## src/rtl/bus_cpu_core.sv

```systemverilog
// Multicycle bus-based register processor: NREGS registers, accumulator A and
// result G share one one-hot muxed internal bus; flags, done/busy and debug read.
module bus_cpu_core #(
   parameter  int WIDTH  = 8,
   parameter  int NREGS  = 8,
   localparam int RSEL_W = $clog2(NREGS)
) (
   input  logic              clk,
   input  logic              reset,
   input  logic              w,
   input  logic [2:0]        func,
   input  logic [RSEL_W-1:0] rx,
   input  logic [RSEL_W-1:0] ry,
   input  logic [WIDTH-1:0]  data,
   input  logic [RSEL_W-1:0] dbg_sel,
   output logic [WIDTH-1:0]  dbg_val,
   output logic [WIDTH-1:0]  bus,
   output logic              busy,
   output logic              done,
   output logic              flag_z,
   output logic              flag_n
);

   localparam logic [1:0] S_IDLE = 2'd0;
   localparam logic [1:0] S_T1   = 2'd1;
   localparam logic [1:0] S_T2   = 2'd2;
   localparam logic [1:0] S_T3   = 2'd3;

   localparam logic [2:0] OP_LOAD = 3'd0;
   localparam logic [2:0] OP_MOVE = 3'd1;
   localparam logic [2:0] OP_ADD  = 3'd2;
   localparam logic [2:0] OP_SUB  = 3'd3;
   localparam logic [2:0] OP_XOR  = 3'd4;
   localparam logic [2:0] OP_AND  = 3'd5;
   localparam logic [2:0] OP_OR   = 3'd6;
   localparam logic [2:0] OP_CMP  = 3'd7;

   logic [1:0]        state;
   logic [2:0]        func_q;
   logic [RSEL_W-1:0] rx_q, ry_q;
   logic [WIDTH-1:0]  data_q;
   logic [WIDTH-1:0]  a_q, g_q;
   logic [WIDTH-1:0]  regs [NREGS];
   logic [WIDTH-1:0]  alu_res;
   logic              is_xfer;
   logic              sel_data, sel_rx, sel_ry, sel_g;

   // LOAD/MOVE finish in T1; everything else walks T1..T3
   assign is_xfer = (func_q == OP_LOAD) || (func_q == OP_MOVE);

   always_comb begin
      sel_data = 1'b0;
      sel_rx   = 1'b0;
      sel_ry   = 1'b0;
      sel_g    = 1'b0;
      case (state)
         S_T1: begin
            if (func_q == OP_LOAD)      sel_data = 1'b1;
            else if (func_q == OP_MOVE) sel_ry   = 1'b1;
            else                        sel_rx   = 1'b1;
         end
         S_T2:    sel_ry = 1'b1;
         S_T3:    sel_g  = 1'b1;
         default: ;
      endcase
   end

   // At most one select is high, so AND-OR is a clean mux and IDLE drives zero
   assign bus = ({WIDTH{sel_data}} & data_q)
              | ({WIDTH{sel_rx}}   & regs[rx_q])
              | ({WIDTH{sel_ry}}   & regs[ry_q])
              | ({WIDTH{sel_g}}    & g_q);

   always_comb begin
      alu_res = '0;
      case (func_q)
         OP_ADD:         alu_res = a_q + bus;
         OP_SUB, OP_CMP: alu_res = a_q + ~bus + WIDTH'(1);
         OP_XOR:         alu_res = a_q ^ bus;
         OP_AND:         alu_res = a_q & bus;
         OP_OR:          alu_res = a_q | bus;
         default:        alu_res = '0;
      endcase
   end

   assign busy    = (state != S_IDLE);
   assign done    = ((state == S_T1) && is_xfer) || (state == S_T3);
   assign dbg_val = regs[dbg_sel];

   always_ff @(posedge clk) begin
      if (!reset) begin
         state  <= S_IDLE;
         func_q <= '0;
         rx_q   <= '0;
         ry_q   <= '0;
         data_q <= '0;
         a_q    <= '0;
         g_q    <= '0;
         flag_z <= 1'b0;
         flag_n <= 1'b0;
         for (int i = 0; i < NREGS; i++) regs[i] <= '0;
      end else begin
         case (state)
            S_IDLE: begin
               if (w) begin
                  func_q <= func;
                  rx_q   <= rx;
                  ry_q   <= ry;
                  data_q <= data;
                  state  <= S_T1;
               end
            end
            S_T1: begin
               if (is_xfer) begin
                  regs[rx_q] <= bus;
                  state      <= S_IDLE;
               end else begin
                  a_q   <= bus;
                  state <= S_T2;
               end
            end
            S_T2: begin
               g_q    <= alu_res;
               flag_z <= (alu_res == '0);
               flag_n <= alu_res[WIDTH-1];
               state  <= S_T3;
            end
            default: begin
               if (func_q != OP_CMP) regs[rx_q] <= bus;
               state <= S_IDLE;
            end
         endcase
      end
   end

endmodule

```

## config.mk

```make
export PLATFORM = asap7
export DESIGN_NAME = bus_cpu_core
export DESIGN_NICKNAME = d
export VERILOG_FILES = /design/src/rtl/bus_cpu_core.sv
export SDC_FILE = /design/constraint.sdc
export NUM_CORES = 1
export LEC_CHECK = 0
export ABC_AREA = 1
export BUFFER_PORTS_ARGS = -buffer_cell BUFx2_ASAP7_75t_R
export CAP_MARGIN = 20
export CELL_PAD_IN_SITES_DETAIL_PLACEMENT = 1
export CELL_PAD_IN_SITES_GLOBAL_PLACEMENT = 1
export CORE_AREA = 1.2 1.2 15.9 19
export CORNER = TC
export CTS_CLUSTER_SIZE = 10
export DETAILED_ROUTE_END_ITERATION = 16
export DIE_AREA = 0 0 17.1 20.2
export PLACE_DENSITY = 0.77
export SLEW_MARGIN = 20
export SYNTH_ARGS = -nofsm -noshare
export SYNTH_HDL_FRONTEND = slang
export SYNTH_SLANG_ARGS = --single-unit
```

## constraint.sdc

```tcl
# times in ps, capacitances in fF
create_clock -name clk -period 1470 [get_ports clk]
set_clock_uncertainty 5 [all_clocks]
set_input_delay 220.5 -clock clk [delete_from_list [all_inputs] [get_ports clk]]
set_output_delay 220.5 -clock clk [all_outputs]
set_load 2 [all_outputs]
```

Yosys cells after proc, flatten, opt, wreduce, memory -nomap -nowiden
Memories as Yosys holds them, arrays and structs flattened. A register that Yosys moved wholly into a read port is not among the register bits.
Index checks and enable logic that the tools add are counted.
{ "word_totals": {"output_inout_bits": 20, "ff_bits": 37, "ram_bits": 64, "input_bits": 23, "mem_count": 1} }
{ "classes": {"n_reduce_logical": 12, "muxes": 30, "n_eq_ne": 12, "n_addsub": 3, "n_bitwise": 13} }
{ "memory_table": {"columns": ["memory", "words", "width", "read_ports", "rd_ports_with_merged_regs", "write_ports", "line_no", "text"], "rows": [
  ["regs", 8, 8, 3, 2, 8, "43", "logic [WIDTH-1:0] regs [NREGS];"]
]} }
{ "ops": {"columns": ["op", "count"], "rows": [
  ["AND 8 bit", 5],
  ["case mux 8 bit (5 select lines)", 1],
  ["OR 8 bit", 4],
  ["two-way mux 1 bit", 18],
  ["adder 8 bit", 2],
  ["two-way mux 8 bit", 2],
  ["two-way mux 3 bit", 5],
  ["equality test 3 bit (second input constant)", 4],
  ["adder 8 x 1 -> 8 bit (second input constant)", 1],
  ["zero test 8 bit", 1],
  ["inverter 8 bit", 1],
  ["OR reduction 8 bit", 1],
  ["bitwise XOR 8 bit", 1],
  ["equality test 3 x 2 -> 1 bit (second input constant)", 2],
  ["case mux 2 bit (3 select lines)", 1],
  ["equality test 2 bit (second input constant)", 2],
  ["two-way mux 2 bit", 2],
  ["AND reduction 2 bit", 2],
  ["equality test 3 x 1 -> 1 bit (second input constant)", 1],
  ["zero test 3 bit", 1],
  ["!= test 3 bit (second input constant)", 1],
  ["OR reduction 3 bit", 1],
  ["equality test 2 x 1 -> 1 bit (second input constant)", 1],
  ["zero test 2 bit", 1],
  ["8 further kinds", 9]
]} }

Depth between registers and ports, before layout
Gate-level depths: netlist of the first run.
{ "logic_depth": {"depth_word": 13, "depth_mapped": 24, "ltp_nobuf": 21} }

Least setup slack after synthesis of the first run
Ideal clock, no wire load.
{ "synth_path": {"path_kind": "input to output", "startpoint": "input dbg_sel[1]", "endpoint": "output dbg_val[6]", "t_arrival_ps": 386.3, "path_slack_ps": 858.2, "required_time_ps": 1244.5, "path_stages": 7, "cell_sequence": "BUFx2 -> INVx1 -> BUFx2 -> AO21x1 -> AO21x1 -> AO21x1 -> NAND2x1"} }
{ "synth_via": {"elab_chain_len": 1} }
{ "synth_lines": {"columns": ["element", "line_no", "text"], "rows": [
  ["from (decl)", "15", "input logic [RSEL_W-1:0] dbg_sel,"],
  ["memory read (8 x 8 bit)", null, null],
  ["to (decl)", "16", "output logic [WIDTH-1:0] dbg_val,"]
]} }
No other way between the ends.

==> impl_metrics.ini, run 1 <==
[global_route]
grtUsageTotal_pct = 10.5
grt_pass1_wl_mm = 4.53
grt_max_degree = 39
first_global_vias = 8069
grt.overflow.total = 0

[logic_synthesis]
ys_seq_area_share_pct = 27.1
ys_seq_elements = 106
syn_area_per_cell_sq_um = 0.115
yosysWarnings = 1
synthCells = 989
synth.top_cell.area_share_pct = 27.1
synth-main-ff-cell = DFFHQNx1
syn_area_sq_um = 114
async_flop_share_pct = 0
synth.distinct_cells = 32
synth_area_leaders = DFFHQNx1 (27%), AO21x1 (10%), AOI21x1 (9.7%), OAI21x1 (7.6%), NAND2x1 (7.2%)
post-synth-top-area-cell = DFFHQNx1
synth_nets = 1015

[power_and_ir_drop]
p_sw_uw = 72.6
power_frac_clock_pct = 26.3
p_leak_nw = 103
pwr_density_cell_nw_per_um2 = 1730
vdd_drop_max_mv = 0.646
pwr-share-comb_pct = 28.2
swShare_pct = 35.4
p_seq_share_pct = 45.5
total_power_uw = 205
p_int_uw = 133

[route]
drt_first_pass_iters = 4
totalWireLength_mm = 3.01
post_drt_wl_per_cell_um = 2.68
drt.antenna.violating_nets = 0
drtIter0Drc = 152
viasPerCell = 7.68
drc = 0
vias = 8623

[place]
dpl.hpwl_mm = 2.22
gp_congestion = 0.574
portBuffers = 42

[critical_path]
cpMaxStageDelayCell = DFFHQNx2
rr_worst_depth = 21
endpoint = bus[1]
crit_chain = INVx2, NAND2x1, NAND3x1, INVx1, OAI21x1, NOR2x1, NOR2x1, INVx1, BUFx2
critPathKind = reg2out
max_stage_delay_ps = 148
crit_path_max_fanout = 38
rrSetupSlack_ps = 679
cp.arrival_ps = 609
endpoint_kind = output pin
worstReg2RegEnd = flag_z
required_ps = 1245
critPathLaunchType = register

[floorplanning]
dieArea_sq_um = 345
die_x_um = 17.1
boundaryPins = 43
core-area_sq_um = 257
placementRows = 65
initial_core_util_pct = 44.4
die_h_um = 20.2

[run_status]
status = completed

[clock_tree]
clkLatencyLatePin_ps = 72
cts.htree.levels = 3
clockBufferDepth = 2
cts_setup_buffers = 0
postCtsHoldBufs = 0
clk_pin_slew_ps = 33
cts_tree = done
ctsResizeCount = 0
cts_sinks = 106
cts_root_buffer = BUFx4
numCtsBuffers = 9

[worst_hold_path]
holdCritPathClass = reg2reg
holdPathStages = 1

[sta]
finalMaxSlewViolations = 0
fin_crit_ps = 834
worst_pin_slew_ps = 238
hold_viol_final = 0
fmax_ghz = 1.20
finalSetupTns_ps = 0
rsz0062_at_grt = false
setup_viol = 0
period_share_pct = 56.8
max_slew_margin_pct = 25.5

[final_layout]
mostFrequentLayoutCells = INVx1 (143), AO21x1 (133), DFFHQNx1 (105)
drive_gt1_share_pct = 16.5
syn_to_final_growth_pct = 3.73
antenna_cells = 0
mostFrequentLayoutCell = INVx1
nets = 1015

[flow_run]
cap_violations = 0
metrics by stage:
step           hold WS (ps)  setup WS (ps)  instances  utilization, %  cell area [sq um]
2_1_floorplan          49.9            858        989               -                114
3_3_place_gp           53.6            698       1108            45.2                116
3_5_place_dp           54.8            689       1108            45.2                116
4_1_cts                55.1            637       1123            46.1                118
5_1_grt                57.2            610       1123            46.1                118
6_report               53.9            636       1123            46.1                118
state kept, by name, summed over array words and instances (netlist names), named ones only:
name / count
regs: 64
a_q: 8
data_q: 8
g_q: 7
func_q: 3
rx_q: 3
ry_q: 3
state: 2
flag_n: 1
flag_z: 1
cells in the mapped netlist (2+ instances only):
cell type  number
AND2x2         23
AND3x1         19
AO21x1        133
AO22x1         51
AO32x1          2
AOI211x1        2
AOI21x1        95
BUFx2          34
BUFx3           9
BUFx4f          3
BUFx6f         10
DFFHQNx1      106
FAx1            3
INVx1         143
INVx2           8
INVx3           2
NAND2x1        94
NAND2x2        10
NAND3x1        16
NOR2x1         71
NOR2x2          3
NOR3x1          4
OA211x2        13
OA21x2         36
OAI21x1        74
OAI22x1        13
OR3x1           3
XOR2x2          5
cell type report:
type | count | area (sq um)
clock inverters | 3 | 0.744
multi-input cells | 672 | 70.9
repair buffers | 46 | 3.41
fillers | 1808 | 138
flip-flops and latches | 106 | 30.9
clock buffers | 12 | 1.63
well taps | 130 | 3.79
inverters | 154 | 6.97
metal layers:
metal | vias to the layer above | track usage, % | routed length, um
M7 | - | 0 | 0
M6 | 0 | 0 | 0
M5 | 0 | 2.33 | 70
M4 | 48 | 2.04 | 212
M3 | 389 | 23.7 | 1620
M2 | 4887 | 22.2 | 1110
M1 | 3299 | - | -
critical path, delay by kind of cell (launching register included):
kind	cells	cell delay, ps
AOI/OAI and AO/OA	1	12
and+or+nand+nor	4	143
DFF	1	148
buffers and inverters	4	218
power groups by stage:
stage / registers (mW) / clock network (mW) / logic (mW)
after CTS: 0.0934 / 0.0541 / 0.0578
after global routing: 0.0936 / 0.0570 / 0.0605
after floorplan: 0.0946 / 0 / 0.0538
final: 0.0934 / 0.0540 / 0.0579
after detailed placement: 0.0972 / 0 / 0.0577
after global placement: 0.0972 / 0 / 0.0573
how the worst min path moves through the flow:
stage	start	endpoint
finish	g_q[4]	g_q[4]
global route	regs[2][7]	regs[2][7]
CTS	g_q[4]	g_q[4]
detailed placement	g_q[4]	g_q[4]
global placement	g_q[4]	g_q[4]
floorplan	regs[3][7]	regs[3][7]
kinds of logic (layout without fill, tap and decap cells):
logic type	after synthesis	after routing	share of synthesized area (%)
flops	106	106	27.1
buf+inv	211	215	10.8
xor+xnor	5	5	0.703
compound gates	420	420	40.2
fa+ha+maj	4	4	0.652
simple gates	243	243	20.6
Note: power is estimated with default switching activity, not from simulation.
==> run 2: changes to the inputs <==
==> constraint.sdc (replaced) <==
# times in ps, capacitances in fF
create_clock -name clk -period 870 [get_ports clk]
set_clock_uncertainty 5 [all_clocks]
set_input_delay 130.5 -clock clk [delete_from_list [all_inputs] [get_ports clk]]
set_output_delay 130.5 -clock clk [all_outputs]
set_load 2 [all_outputs]
==> impl_metrics.ini, run 2 (synthesis results as in run 1) <==
[route]
m4_length_um = 201
drt.antenna.violating_nets = 0
route.m3.wl_mm = 1.64
viasPerCell = 7.74
totalWireLength_mm = 3.07
wl_m2_mm = 1.17
drt_first_pass_iters = 3
drc = 0
vias = 8726
highest_layer = M5
drtIter0Drc = 209
post_drt_wl_per_cell_um = 2.73

[final_layout]
nets = 1018
antenna_cells = 0
multi_input_area_sq_um = 70.9
drive_gt1_share_pct = 16.9
mostFrequentLayoutCells = INVx1 (143), AO21x1 (133), DFFHQNx1 (105)
regMostFlops = regs
fill_cells = 1755
syn_to_final_growth_pct = 4.35
final_core_util_pct = 46.4
top_regs = regs: 64 flops, a_q: 8 flops, data_q: 8 flops
largest_reg_flops = 64
mostFrequentLayoutCell = INVx1
seq_area_sq_um = 30.9

[critical_path]
required_ps = 932
critPathKind = reg2reg
crit_path_max_fanout = 11
critPathLaunchType = register
rr_worst_depth = 21
cp.arrival_ps = 763
endpoint_kind = register

[clock_tree]
numCtsBuffers = 9
cts_setup_buffers = 0
ctsResizeCount = 0
clk_pin_slew_ps = 33
clockBufferDepth = 2
cts_root_buffer = BUFx4
clkLatencyLatePin_ps = 73
cts_tree = done
cts_sinks = 106
cts.htree.levels = 3
postCtsHoldBufs = 0

[place]
gp_congestion = 0.579
dpl.hpwl_mm = 2.27
portBuffers = 42

[power_and_ir_drop]
p_int_uw = 224
p_seq_share_pct = 44.8
pwr-share-comb_pct = 28.4
pwr_density_cell_nw_per_um2 = 2940
total_power_uw = 350
swShare_pct = 35.9
power_frac_clock_pct = 26.7
p_leak_nw = 104
p_sw_uw = 126
vdd_drop_max_mv = 0.968

[floorplanning]
die_h_um = 20.2
core-area_sq_um = 257
die_x_um = 17.1
dieArea_sq_um = 345
placementRows = 65
initial_core_util_pct = 44.4
boundaryPins = 43

[sta]
rsz0062_at_grt = false
fmax_ghz = 1.43
finalSetupTns_ps = 0
max_slew_margin_pct = 46.9
worst_pin_slew_ps = 170
period_share_pct = 80.6
hold_viol_final = 0
setup_viol = 0
finalMaxSlewViolations = 0
fin_crit_ps = 701

[run_status]
status = completed

[global_route]
first_global_vias = 8068
grtUsageTotal_pct = 10.8
grt.overflow.total = 0
grt_max_degree = 38
grt_pass1_wl_mm = 4.63

[flow_run]
cap_violations = 0

[worst_hold_path]
holdPathStages = 1
holdCritPathClass = reg2reg
==> run 2: per-stage QoR <==
stage / instances / worst slack, ps / instance area, sq um / hold slack (ps)
final: 1127 / 169 / 119 / 55.0
after global routing: 1127 / 138 / 119 / 58.9
after CTS: 1125 / 176 / 119 / 56.3
after detailed placement: 1109 / 184 / 116 / 56.5
after global placement: 1109 / 194 / 116 / 57.2
after floorplan: 989 / 303 / 114 / 49.9
==> run 2: layer usage <==
layer	up-vias	track usage, %
M1	3306	-
M2	4969	23.7
M3	397	24.2
M4	54	1.77
M5	0	2.02
M6	0	0
M7	-	0
==> run 2: area by class of cell <==
class / instances / share of cell area (%)
clock buffer: 13 / 1.38
clock inverter: 3 / 0.882
inverter: 154 / 5.85
multi-input combinational: 672 / 59.5
sequential: 106 / 26.0
tap: 130 / 3.18
timing repair buffer: 49 / 3.18
==> run 2: worst paths after layout <==
kind | from | to | slack [ps]
min reg2reg | g_q[4] | g_q[4] | 55
max | state[0] | flag_z | 169
max reg2reg | state[0] | flag_z | 169
min | g_q[4] | g_q[4] | 55
==> run 2: worst max-delay path, cell delays in order, from the launching register on <==
cell and delay [ps]:
DFFHQNx1 94, INVx1 43, NOR2x2 40, INVx5 26
OAI21x1 48, OAI21x1 21, NOR2x1 30, NOR2x1 45
INVx1 46, FAx1 32, INVx1 25, FAx1 68
NOR2x1 19, AOI21x1 13, NAND2x1 15, NOR2x1 14
NAND2x1 16, NOR2x1 17, NAND3x1 19, NOR3x1 20
NAND3x1 17, AOI21x1 11
==> run 2: power groups by stage <==
stage / Clock [mW] / Combinational, mW / Sequential [mW]
floorplan: 0 / 0.0909 / 0.160
global placement: 0 / 0.0982 / 0.163
detailed placement: 0 / 0.0988 / 0.163
CTS: 0.0939 / 0.0991 / 0.157
global route: 0.0977 / 0.104 / 0.157
finish: 0.0936 / 0.0995 / 0.157
==> run 3: changes to the inputs <==
--- a/config.mk
+++ b/config.mk
@@ -10,12 +10,12 @@
 export CAP_MARGIN = 20
 export CELL_PAD_IN_SITES_DETAIL_PLACEMENT = 1
 export CELL_PAD_IN_SITES_GLOBAL_PLACEMENT = 1
-export CORE_AREA = 1.2 1.2 15.9 19
+export CORE_AREA = 1.2 1.2 16 19.2
 export CORNER = TC
 export CTS_CLUSTER_SIZE = 10
 export DETAILED_ROUTE_END_ITERATION = 16
-export DIE_AREA = 0 0 17.1 20.2
-export PLACE_DENSITY = 0.77
+export DIE_AREA = 0 0 17.2 20.4
+export PLACE_DENSITY = 0.79
 export SLEW_MARGIN = 20
 export SYNTH_ARGS = -nofsm -noshare
 export SYNTH_HDL_FRONTEND = slang
==> constraint.sdc (replaced) <==
# times in ps, capacitances in fF
create_clock -name clk -period 620 [get_ports clk]
set_clock_uncertainty 5 [all_clocks]
set_input_delay 93 -clock clk [delete_from_list [all_inputs] [get_ports clk]]
set_output_delay 93 -clock clk [all_outputs]
set_load 2 [all_outputs]
==> impl_metrics.ini, run 3 (synthesis results as in run 1) <==
[place]
portBuffers = 42
place_inst = 1133
gp_congestion = 0.591
dpl.hpwl_mm = 2.37

[worst_hold_path]
holdCritPathClass = in2reg

[final_layout]
top_regs = regs: 64 flops, a_q: 8 flops, data_q: 8 flops
antenna_cells = 0
largest_reg_flops = 64
regMostFlops = regs
mostFrequentLayoutCells = INVx1 (143), AO21x1 (133), DFFHQNx1 (105)
syn_to_final_growth_pct = 5.39
fill_cells = 1829
final_cell_count_no_fill = 1148
mostFrequentLayoutCell = INVx1
nets = 1038
drive_gt1_share_pct = 18.4

[clock_tree]
cts_sinks = 106
postCtsHoldBufs = 0
numCtsBuffers = 9
cts.htree.levels = 3
cts_root_buffer = BUFx4
clk_pin_slew_ps = 33
cts_setup_buffers = 0
clockBufferDepth = 2
cts_tree = done
clkLatencyLatePin_ps = 71
ctsResizeCount = 0

[critical_path]
endpoint_kind = register
critPathKind = reg2reg
crit_path_max_fanout = 10
required_ps = 682
critPathLaunchType = register
cp.arrival_ps = 653

[global_route]
use_m4_pct = 1.52
grtUsageTotal_pct = 10.5
grt.overflow.total = 0
grt-busiest-layer = M3
first_global_vias = 8197
gr-usage-m3_pct = 24.1
grt_max_degree = 36
grt.m2_usage_pct = 22.9
grt_pass1_wl_mm = 4.59

[route]
totalWireLength_mm = 3.05
drc = 0
drt.antenna.violating_nets = 0
vias = 8818
post_drt_wl_per_cell_um = 2.66
drt_first_pass_iters = 3
drtIter0Drc = 166
viasPerCell = 7.68

[floorplanning]
boundaryPins = 43
initial_core_util_pct = 43.4
core-area_sq_um = 263
placementRows = 66
die_x_um = 17.2
dieArea_sq_um = 351
die_h_um = 20.4

[sta]
finalMaxSlewViolations = 0
rsz0062_at_grt = false
finalSetupTns_ps = 0
fmax_ghz = 1.69
worst_pin_slew_ps = 145
hold_viol_final = 0
period_share_pct = 95.3
fin_crit_ps = 591
max_slew_margin_pct = 54.6
setup_viol = 0

[power_and_ir_drop]
pwr_density_cell_nw_per_um2 = 4080
p_leak_nw = 107
total_power_uw = 490
vdd_drop_max_mv = 1.60

[run_status]
status = completed

[flow_run]
cap_violations = 0
==> run 3: changes by cell type in the layout (fill, tap and decap cells not counted) <==
cell,change
BUFx2,+2
CKINVDCx6p67,-3
BUFx4f,-1
BUFx6f,+3
BUFx24,+1
BUFx3,+17
INVx5,+2
BUFx10,-2
==> run 3: critical path, cell delays in order, from the launching register on <==
cell and delay, ps:
DFFHQNx1 101, INVx2 27, NOR2x1 21, NAND2x2 41, INVx2 17, OAI21x1 11, OAI21x1 22, NOR2x1 19
INVx1 32, FAx1 31, INVx1 25, FAx1 67, NOR2x1 19, AOI21x1 13, NAND2x1 16, NOR2x1 15
NAND2x1 16, NOR2x1 17, NAND3x1 19, NOR3x1 21, NAND3x1 17, AOI21x1 11
==> run 3: final timing paths <==
| check | cells past startpoint | start | slack, ps | endpoint |
|---|---|---|---|---|
| setup reg to reg | 21 | state[1] | 29 | flag_z |
| hold / removal | 2 | w | 48 | state[0] |
| setup / recovery | 21 | state[1] | 29 | flag_z |
| hold reg to reg | 1 | g_q[4] | 57 | g_q[4] |
==> run 3: metal layers <==
metal | wire length (um) | vias up | share of wire (%)
M5 | 67 | 0 | 2.2
M6 | 0 | 0 | 0
M7 | 0 | - | 0
M2 | 1130 | 5022 | 37
M1 | - | 3345 | -
M3 | 1660 | 399 | 54
M4 | 197 | 52 | 6.5
==> run 3: final cells by class <==
cell class / instances / area, sq um / area share (%)
sequential: 106 / 30.9 / 25.7
multi-input combinational: 672 / 70.9 / 58.9
tap: 132 / 3.85 / 3.20
clock inverter: 2 / 0.204 / 0.170
timing repair buffer: 69 / 5.72 / 4.75
clock buffer: 13 / 1.71 / 1.42
inverter: 154 / 6.97 / 5.80
==> run 3: power breakdown <==
| part | internal, mW | switching [mW] | leakage [nW] | total (mW) |
|---|---|---|---|---|
| clock | 0.0544 | 0.0722 | 2.49 | 0.127 |
| sequential | 0.211 | 0.00910 | 23.4 | 0.220 |
| combinational | 0.0528 | 0.0913 | 81.1 | 0.144 |
| total | 0.318 | 0.173 | 107 | 0.490 |
==> run 3: through the flow <==
step | instance area, sq um | utilization, % | setup slack [ps] | hold WS, ps
finish | 120 | 45.8 | 29.3 | 48.0
global route | 120 | 45.8 | 3.63 | 43.1
CTS | 120 | 45.8 | 32.4 | 46.5
detailed placement | 118 | 45.0 | 36.1 | 57.3
global placement | 118 | 45.0 | 49.9 | 55.9
floorplan | 114 | - | 52.6 | 49.9
